$ cat src/rtl/adder_tree_arbiter_if.sv
// rtl/adder_tree_arbiter_if.sv - requester-side request/response bundle for adder_tree_arbiter
interface adder_tree_arbiter_if #(
    parameter int N = 4
);
    logic [N-1:0]    req;
    logic [N*64-1:0] req_ops;
    logic [N-1:0]    gnt;
    logic [N-1:0]    rsp_valid;
    logic [N*12-1:0] rsp_data;
    logic [N-1:0]    rsp_ack;

    // requester blocks drive requests and acks
    modport master (
        output req, req_ops, rsp_ack,
        input  gnt, rsp_valid, rsp_data
    );

    // arbiter side
    modport slave (
        input  req, req_ops, rsp_ack,
        output gnt, rsp_valid, rsp_data
    );
endinterface

$ cat src/rtl/adder_tree_arbiter.sv
// rtl/adder_tree_arbiter.sv - round-robin sharing of one pipelined 8-input adder tree among N requesters
module adder_tree_arbiter #(
    parameter int N        = 4,
    parameter int TREE_LAT = 3
) (
    input  logic                 clk,
    input  logic                 rst,
    adder_tree_arbiter_if.slave  rq,
    output logic [63:0]          tree_ops,
    input  logic [11:0]          tree_sum
);
    localparam int IW = (N > 1) ? $clog2(N) : 1;

    logic [IW-1:0]              last_gnt_q, last_gnt_d;
    logic [N-1:0]               gnt_q, gnt_d;
    logic [63:0]                tree_ops_q, tree_ops_d;
    logic [TREE_LAT:0]          tag_vld_q, tag_vld_d;
    logic [TREE_LAT:0][IW-1:0]  tag_id_q, tag_id_d;
    logic [N-1:0]               rsp_valid_q, rsp_valid_d;
    logic [N-1:0][11:0]         rsp_data_q, rsp_data_d;

    logic [N-1:0]               busy;
    logic [N-1:0]               elig;
    logic                       found;
    logic [IW-1:0]              win;
    logic [IW-1:0]              cand;

    // a requester is busy while its tag is anywhere in the pipe or its slot holds a result
    always_comb begin
        busy = rsp_valid_q;
        for (int s = 0; s <= TREE_LAT; s++) begin
            if (tag_vld_q[s]) begin
                busy[tag_id_q[s]] = 1'b1;
            end
        end
    end

    assign elig = rq.req & ~busy;

    // round-robin search starting one past the last issued requester
    always_comb begin
        found = 1'b0;
        win   = last_gnt_q;
        cand  = '0;
        for (int k = 1; k <= N; k++) begin
            cand = IW'((int'(last_gnt_q) + k) % N);
            if (!found && elig[cand]) begin
                found = 1'b1;
                win   = cand;
            end
        end
    end

    // next-state: issue, tag shift, result capture and ack clear
    always_comb begin
        last_gnt_d  = last_gnt_q;
        gnt_d       = '0;
        tree_ops_d  = '0;
        if (found) begin
            last_gnt_d = win;
            gnt_d[win] = 1'b1;
            for (int i = 0; i < N; i++) begin
                if (win == IW'(i)) begin
                    tree_ops_d = rq.req_ops[64*i +: 64];
                end
            end
        end

        tag_vld_d = {tag_vld_q[TREE_LAT-1:0], found};
        tag_id_d  = {tag_id_q[TREE_LAT-1:0], win};

        // ack and capture never target the same slot: a valid slot blocks issue
        rsp_valid_d = rsp_valid_q & ~rq.rsp_ack;
        rsp_data_d  = rsp_data_q;
        if (tag_vld_q[TREE_LAT]) begin
            rsp_valid_d[tag_id_q[TREE_LAT]] = 1'b1;
            rsp_data_d[tag_id_q[TREE_LAT]]  = tree_sum;
        end
    end

    // state registers; reset discards in-flight tags and held results
    always_ff @(posedge clk or posedge rst) begin
        if (rst) begin
            last_gnt_q  <= IW'(N - 1);
            gnt_q       <= '0;
            tree_ops_q  <= '0;
            tag_vld_q   <= '0;
            tag_id_q    <= '0;
            rsp_valid_q <= '0;
            rsp_data_q  <= '0;
        end else begin
            last_gnt_q  <= last_gnt_d;
            gnt_q       <= gnt_d;
            tree_ops_q  <= tree_ops_d;
            tag_vld_q   <= tag_vld_d;
            tag_id_q    <= tag_id_d;
            rsp_valid_q <= rsp_valid_d;
            rsp_data_q  <= rsp_data_d;
        end
    end

    assign rq.gnt       = gnt_q;
    assign rq.rsp_valid = rsp_valid_q;
    assign rq.rsp_data  = rsp_data_q;
    assign tree_ops     = tree_ops_q;

endmodule

$ cat src/flat_wrapper.sv
// flat-port wrapper written by rule: the top's interface ports become plain ports
module adder_tree_arbiter_flat 
#(
    parameter int N        = 4,
    parameter int TREE_LAT = 3
)
  (clk, rst, tree_ops, tree_sum, rq_req, rq_req_ops, rq_rsp_ack, rq_gnt, rq_rsp_valid, rq_rsp_data);
  adder_tree_arbiter_if #(.N(N)) rq_i ();
  input  logic clk;
  input  logic rst;
  output logic [63:0] tree_ops;
  input  logic [11:0] tree_sum;
  input wire logic [$bits(rq_i.req)-1:0] rq_req;
  input wire logic [$bits(rq_i.req_ops)-1:0] rq_req_ops;
  input wire logic [$bits(rq_i.rsp_ack)-1:0] rq_rsp_ack;
  output wire logic [$bits(rq_i.gnt)-1:0] rq_gnt;
  output wire logic [$bits(rq_i.rsp_valid)-1:0] rq_rsp_valid;
  output wire logic [$bits(rq_i.rsp_data)-1:0] rq_rsp_data;
  assign rq_i.req = rq_req;
  assign rq_i.req_ops = rq_req_ops;
  assign rq_i.rsp_ack = rq_rsp_ack;
  assign rq_gnt = rq_i.gnt;
  assign rq_rsp_valid = rq_i.rsp_valid;
  assign rq_rsp_data = rq_i.rsp_data;
  adder_tree_arbiter #(.N(N), .TREE_LAT(TREE_LAT)) u_core (.clk(clk), .rst(rst), .rq(rq_i), .tree_ops(tree_ops), .tree_sum(tree_sum));
endmodule
$ cat config.mk
export PLATFORM = asap7
export DESIGN_NAME = adder_tree_arbiter_flat
export DESIGN_NICKNAME = d
export VERILOG_FILES = /design/src/rtl/adder_tree_arbiter_if.sv /design/src/rtl/adder_tree_arbiter.sv /design/src/flat_wrapper.sv
export SDC_FILE = /design/constraint.sdc
export NUM_CORES = 1
export LEC_CHECK = 0
export BUFFER_PORTS_ARGS = -buffer_cell BUFx4_ASAP7_75t_R
export CAP_MARGIN = 20
export CORE_AREA = 1.2 1.2 13 22
export CORNER = TC
export CTS_CLUSTER_SIZE = 10
export DETAILED_ROUTE_END_ITERATION = 10
export DIE_AREA = 0 0 14.2 23.2
export HOLD_SLACK_MARGIN = 15.0
export PLACE_DENSITY = 0.76
export RECOVER_POWER = 100
export SKIP_LAST_GASP = 1
export SYNTH_ARGS = -nofsm -noshare
export SYNTH_HDL_FRONTEND = slang
export SYNTH_SLANG_ARGS = --single-unit
export TNS_END_PERCENT = 5
$ cat constraint.sdc
# times in ps, capacitances in fF
create_clock -name clk -period 2090 [get_ports clk]
set_input_delay 522.5 -clock clk [delete_from_list [all_inputs] [get_ports clk]]
set_output_delay 522.5 -clock clk [all_outputs]
set_load 3 [all_outputs]
Word-level counts from Yosys, hierarchy flattened
Index checks and enable logic that the tools add are counted.
W data, S select, Z words.
- bits in registers: 134
- bits of input ports: 278
- output and inout bits: 120
- word-level logic and storage cells: 95
- $add $sub $neg: 4
- magnitude comparators: 14
- eq/ne operators: 3
- multiplexer cells: 40
- bitwise gates (word level): 9
- reductions and logical operators: 12
- operators with widths (cell ; number):
    $mux W64 ; 5
    $bwmux W48 ; 1
    $lt A2 B3 Y1 const B ; 9
    $demux W12 S2 ; 1
    $mux W4 ; 6
    $or A4 B4 Y4 ; 5
    $mux W1 ; 13
    $mux W12 ; 1
    $demux W1 S2 ; 5
    $ge A2 B1 Y1 const B ; 5
    $and A4 B4 Y4 ; 2
    $bmux W1 S2 ; 4
    $logic_and A1 B1 Y1 ; 8
    $mux W2 ; 4
    $not A4 Y4 ; 2
    $add A2 B1 Y2 const B ; 2
    $add A2 B2 Y2 const B ; 2
    $eq A2 B2 Y1 const B ; 2
    $logic_not A1 Y1 ; 3
    $eq A2 B1 Y1 const B ; 1
    $logic_not A2 Y1 ; 1

Longest topological paths before layout
- depth after elaboration: 32
- depth in mapped cells: 10
- gate-level depth less buffers: 8

Least setup slack after synthesis
OpenSTA, ideal clock, no wires.
- path type: input to register
- start: in rq_req[0]
- end: reg u_core.tree_ops_q[61], in the netlist u_core.tree_ops[61]
- setup time: 19.0 ps
- arrival: 759.8 ps
- data required time: 2071.0 ps
- path slack: 1311.1 ps
- stages on the path: 8
- buffers on the path: 2
- cell sequence: NAND2x1 > OR4x1 > AO32x1 > NOR2x1 > BUFx2 > BUFx3 > AND3x1 > OA31x2
- longest elaborated chain between the ends: 19
- elaborated cells between the ends (all ways): 32
- classes of those cells: 3 x eq/ne; 21 x mux; 1 x bitwise; 7 x reduce/logical
- RTL lines (element ; line ; source):
    from (decl) ; flat_wrapper.sv:13 ; input wire logic [$bits(rq_i.req)-1:0] rq_req;
    $and A4 B4 Y4 (*) ; adder_tree_arbiter.sv:38 ; assign elig = rq.req & ~busy;
    $bmux W1 S2 ; adder_tree_arbiter.sv:47 ; if (!found && elig[cand]) begin
    $mux W1 (not written as such) ; adder_tree_arbiter.sv:47 ;
    $mux W1 ; adder_tree_arbiter.sv:47 ;
    $logic_not A1 Y1 ; adder_tree_arbiter.sv:47 ;
    $logic_and A1 B1 Y1 ; adder_tree_arbiter.sv:47 ;
    $mux W1 ; adder_tree_arbiter.sv:47 ;
    $logic_not A1 Y1 ; adder_tree_arbiter.sv:47 ;
    $logic_and A1 B1 Y1 ; adder_tree_arbiter.sv:47 ;
    $mux W1 ; adder_tree_arbiter.sv:47 ;
    $logic_not A1 Y1 ; adder_tree_arbiter.sv:47 ;
    $logic_and A1 B1 Y1 ; adder_tree_arbiter.sv:47 ;
    $mux W2 ; adder_tree_arbiter.sv:47 ;
    $logic_not A2 Y1 ; adder_tree_arbiter.sv:63 ; if (win == IW'(i)) begin
    $mux W64 (4 in series) ; adder_tree_arbiter.sv:63 ;
    $mux W64 (*) ; adder_tree_arbiter.sv:59 ; if (found) begin
    net u_core.tree_ops_d[61] ; adder_tree_arbiter.sv:16 ; logic [63:0] tree_ops_q, tree_ops_d;
    to (signal assigned) ; adder_tree_arbiter.sv:94 ; tree_ops_q <= tree_ops_d;
    to (decl) ; adder_tree_arbiter.sv:16 ;
Mark *: on every way through the listed nets, which the timed path passes. The rest lies on a longest branch. The select of a mux whose other input is x is not followed.
A chain may end at the register's enable or synchronous reset.

Worst setup path in the final report
- start: in rq_req[0]
- end: reg u_core.tree_ops_q[33], in the netlist u_core.tree_ops[33]
Same word-level chain as after synthesis.

==> summary.txt <==
Finish
  – Fillers: around 1,300
  – Ant. Diodes: 0
  – Area grow syn2layout: 47.7%
  – Area of the multi-input gates: between 40 and 50 sq um
  – Layout Cells excl Fill: roughly 1,400
  – Nets: ~1,500
  – Register area: approximately 50 sq um
  – Share of post-route cells with drive strength above 1: 52.7%

Die
  – Row cnt: between 70 and 80
  – Die Y: 23.2 um
  – Die extent in x: between 10 and 15 um
  – # IOs: 398
  – Initial core utilization: between 40% and 50%
  – Core footprint: approximately 240 sq um
  – Die footprint: around 330 sq um

Timing
  – Max Clk Rate: approximately 0.8 GHz
  – Setup-failing EPs final: 0
  – Max-slew violation count: 380
  – Min Tclk post-route: ~1300 ps
  – Final hold violation count: 0
  – Worst-Margin Slew: roughly 650 ps
  – Setup TNS: 0 ps
  – Worst Skew: 5.13 ps
  – Final worst path period share: 59.8%
  – RSZ-0062 raised after global routing: no
  – Setup ws final: approximately 840 ps
  – Slew HR: -104%

Clocking
  – Clk sink count: between 100 and 150
  – H-tree Lvls: 4
  – Reg clk slew, reported paths: about 14 ps
  – CTS tree: built
  – Skew-Pair Late Insertion Delay: between 80 and 90 ps
  – Post-CTS Setup Bufs: 0
  – # resized after CTS: 0
  – CTS Hold Bufs: 0
  – CTS Buf Count: 17
  – CTS max path bufs: 2
  – Clock root buffer: BUFx4

Yosys
  – Most frequent cell after synthesis: INVx1
  – Top cell type's share of synthesized area: a little under half
  – Mapped cell area: around 110 sq um
  – Yosys Warn Count: 1
  – Distinct cells, synth: 35
  – Asr flop ratio synth: 100%
  – Synthesized instance count: between 700 and 800
  – Post-synth top cells: INVx1 (135), DFFASRHQNx1 (134), OA21x2 (123), OA211x2 (62), OR3x1 (55)
  – Synthesized flop and latch total: between 100 and 150
  – Sequential fraction of the synthesis area: a little under half
  – Ys flop type: DFFASRHQNx1
  – Largest area contributor in the netlist: DFFASRHQNx1
  – Syn Area/Cell: 0.142 sq um
  – Top post-synthesis cells by area: DFFASRHQNx1 (47%), OA21x2 (12%), OA211x2 (6.7%)

Detailed routing
  – DRC: 0
  – DRT iter0 DRCs: about 210
  – Final wirelength: around 3300 um
  – Wire per inst: around 2.4 um
  – DRT Pass-1 Iters: 4
  – Antenna Nets Post-Route: 0
  – Routed vias: between 9,000 and 10,000
  – Vias/cell: 6.56

Setup path
  – Critical path class: in -> reg
  – Endpoint class of the critical path: flop
  – Flop2flop setup slack: 1142 ps
  – Reg2reg path depth: 9
  – CP max FO: 64
  – Critical path required time: around 2200 ps
  – Worst r2r dst: u_core.tree_ops[33]$_DFF_PP0_
  – CP startpoint: rq_req[0]
  – Critical Path AT: about 1300 ps
  – Crit path to: u_core.tree_ops[33]$_DFF_PP0_
  – Reg-to-Reg Start: u_core.tag_vld_q[3]$_DFF_PP0_
  – Crit start category: primary input

Run status
  – Status: finished with violations
  – Failing checks: max-capacitance violations, max-slew violations

Placement
  – Pre-CTS setup slack: ~1100 ps
  – Count of input and output buffers: a little under 400
  – Inst Count DP: roughly 1,400
  – Placer Congestion: 0.582
  – Post-DP HPWL: around 2600 um

Global routing
  – Vias in the first global route: 8,966
  – Largest net degree at the start of global routing: around 130
  – Grt ovf: 0
  – Tot GR Track Use: between 10% and 20%
  – First-pass GRT wire length: a little under 5000 um

Worst hold path
  – Worst Hold Class: reg -> reg

Flow run
  – Maxcap violations: 2
## cells by family after synthesis
group                  share of synthesized area (%)
flip-flops                                      47.4
AO/OA/AOI/OAI                                   31.3
other                                         0.0408
AND/OR/NAND/NOR                                 11.2
buffers and inverters                           10.1
## how the worst min path moves through the flow
stage / from / to / slack [ps] / depth (start not counted)
finish: u_core.rq.rsp_valid[3]$_DFF_PP0_ / u_core.rq.rsp_valid[3]$_DFF_PP0_ / 63 / 1
detailed placement: u_core.rq.rsp_valid[3]$_DFF_PP0_ / u_core.rq.rsp_valid[3]$_DFF_PP0_ / 63 / 1
global placement: u_core.rq.rsp_valid[0]$_DFF_PP0_ / u_core.rq.rsp_valid[0]$_DFF_PP0_ / 62 / 1
CTS: u_core.tag_vld_q[0]$_DFF_PP0_ / u_core.tag_vld_q[1]$_DFF_PP0_ / 61 / 1
floorplan: u_core.rq.rsp_valid[3]$_DFF_PP0_ / u_core.rq.rsp_valid[3]$_DFF_PP0_ / 59 / 1
global route: u_core.tag_id_d[3]$_DFF_PP0_ / u_core.tag_id_d[5]$_DFF_PP0_ / 63 / 1
## placed cells by master, fill, tap and decap left out
master	Yosys	routed
AO32x1	3	3
INVx6	0	1
OA22x2	1	1
INVx4	1	1
NAND3x1	2	2
AND5x2	1	1
AOI221x1	1	1
NAND2x1	28	29
OA211x2	62	62
BUFx4	0	398
BUFx10	0	19
AND2x2	7	7
OR4x1	1	1
AO31x2	2	2
AO211x2	1	1
AND3x1	8	8
BUFx2	47	3
AO221x1	14	14
OAI21x1	4	4
TIEHIx1	1	134
NOR2x1	2	2
AO22x1	49	49
INVx1	135	139
AOI211x1	2	2
INVx3	0	6
AO33x2	2	2
OR3x1	55	55
OR2x2	25	25
OA21x2	123	123
AOI21x1	2	2
DFFASRHQNx1	134	134
AO21x1	14	14
OA31x2	4	4
AND4x1	2	2
INVx5	0	2
OA33x2	3	3
BUFx3	13	2
## flip-flops by register name, indices dropped and copies added, names as in the netlist
signal               count
u_core.rq.gnt            4
u_core.tree_ops         64
u_core.tag_id_q          2
u_core.tag_vld_q         4
u_core.rq.rsp_valid      4
u_core.last_gnt_q        2
u_core.tag_id_d          6
u_core.rq.rsp_data      48
## area by class of cell
type	count	share of cell area (%)
clock buffer	21	2.56
clock inverter	10	0.534
inverter	139	3.84
multi-input combinational	419	28.7
sequential	134	32.1
tap	152	2.80
tie	134	3.70
timing repair buffer	401	25.8
## metrics by stage
step                      instance area, sq um  hold WS [ps]  util, %
after CTS                                  159          60.6     66.0
after detailed placement                   154          62.8     63.9
after floorplan                            113          58.9        -
after global routing                       158          63.5     65.9
final                                      158          62.5     65.9
after global placement                     154          62.1     63.9
## metal layers
layer | vias to the layer above | global-route usage (%) | routed length [um]
M4 | 179 | 9.15 | 553
M7 | - | 0 | 0
M1 | 3454 | - | -
M6 | 0 | 0 | 0
M5 | 0 | 5.88 | 247
M2 | 4867 | 21.5 | 943
M3 | 743 | 24.0 | 1580
## worst max-delay path, stage by stage
cell     delay (ps)
BUFx4            20
NAND2x1          10
OR4x1            54
AO221x1          75
NAND2x1         215
INVx1           288
OA21x2           70
OA211x2          34
Power is not shown: default switching activity piles up to over one toggle a cycle in this logic, so the estimate is an artifact.
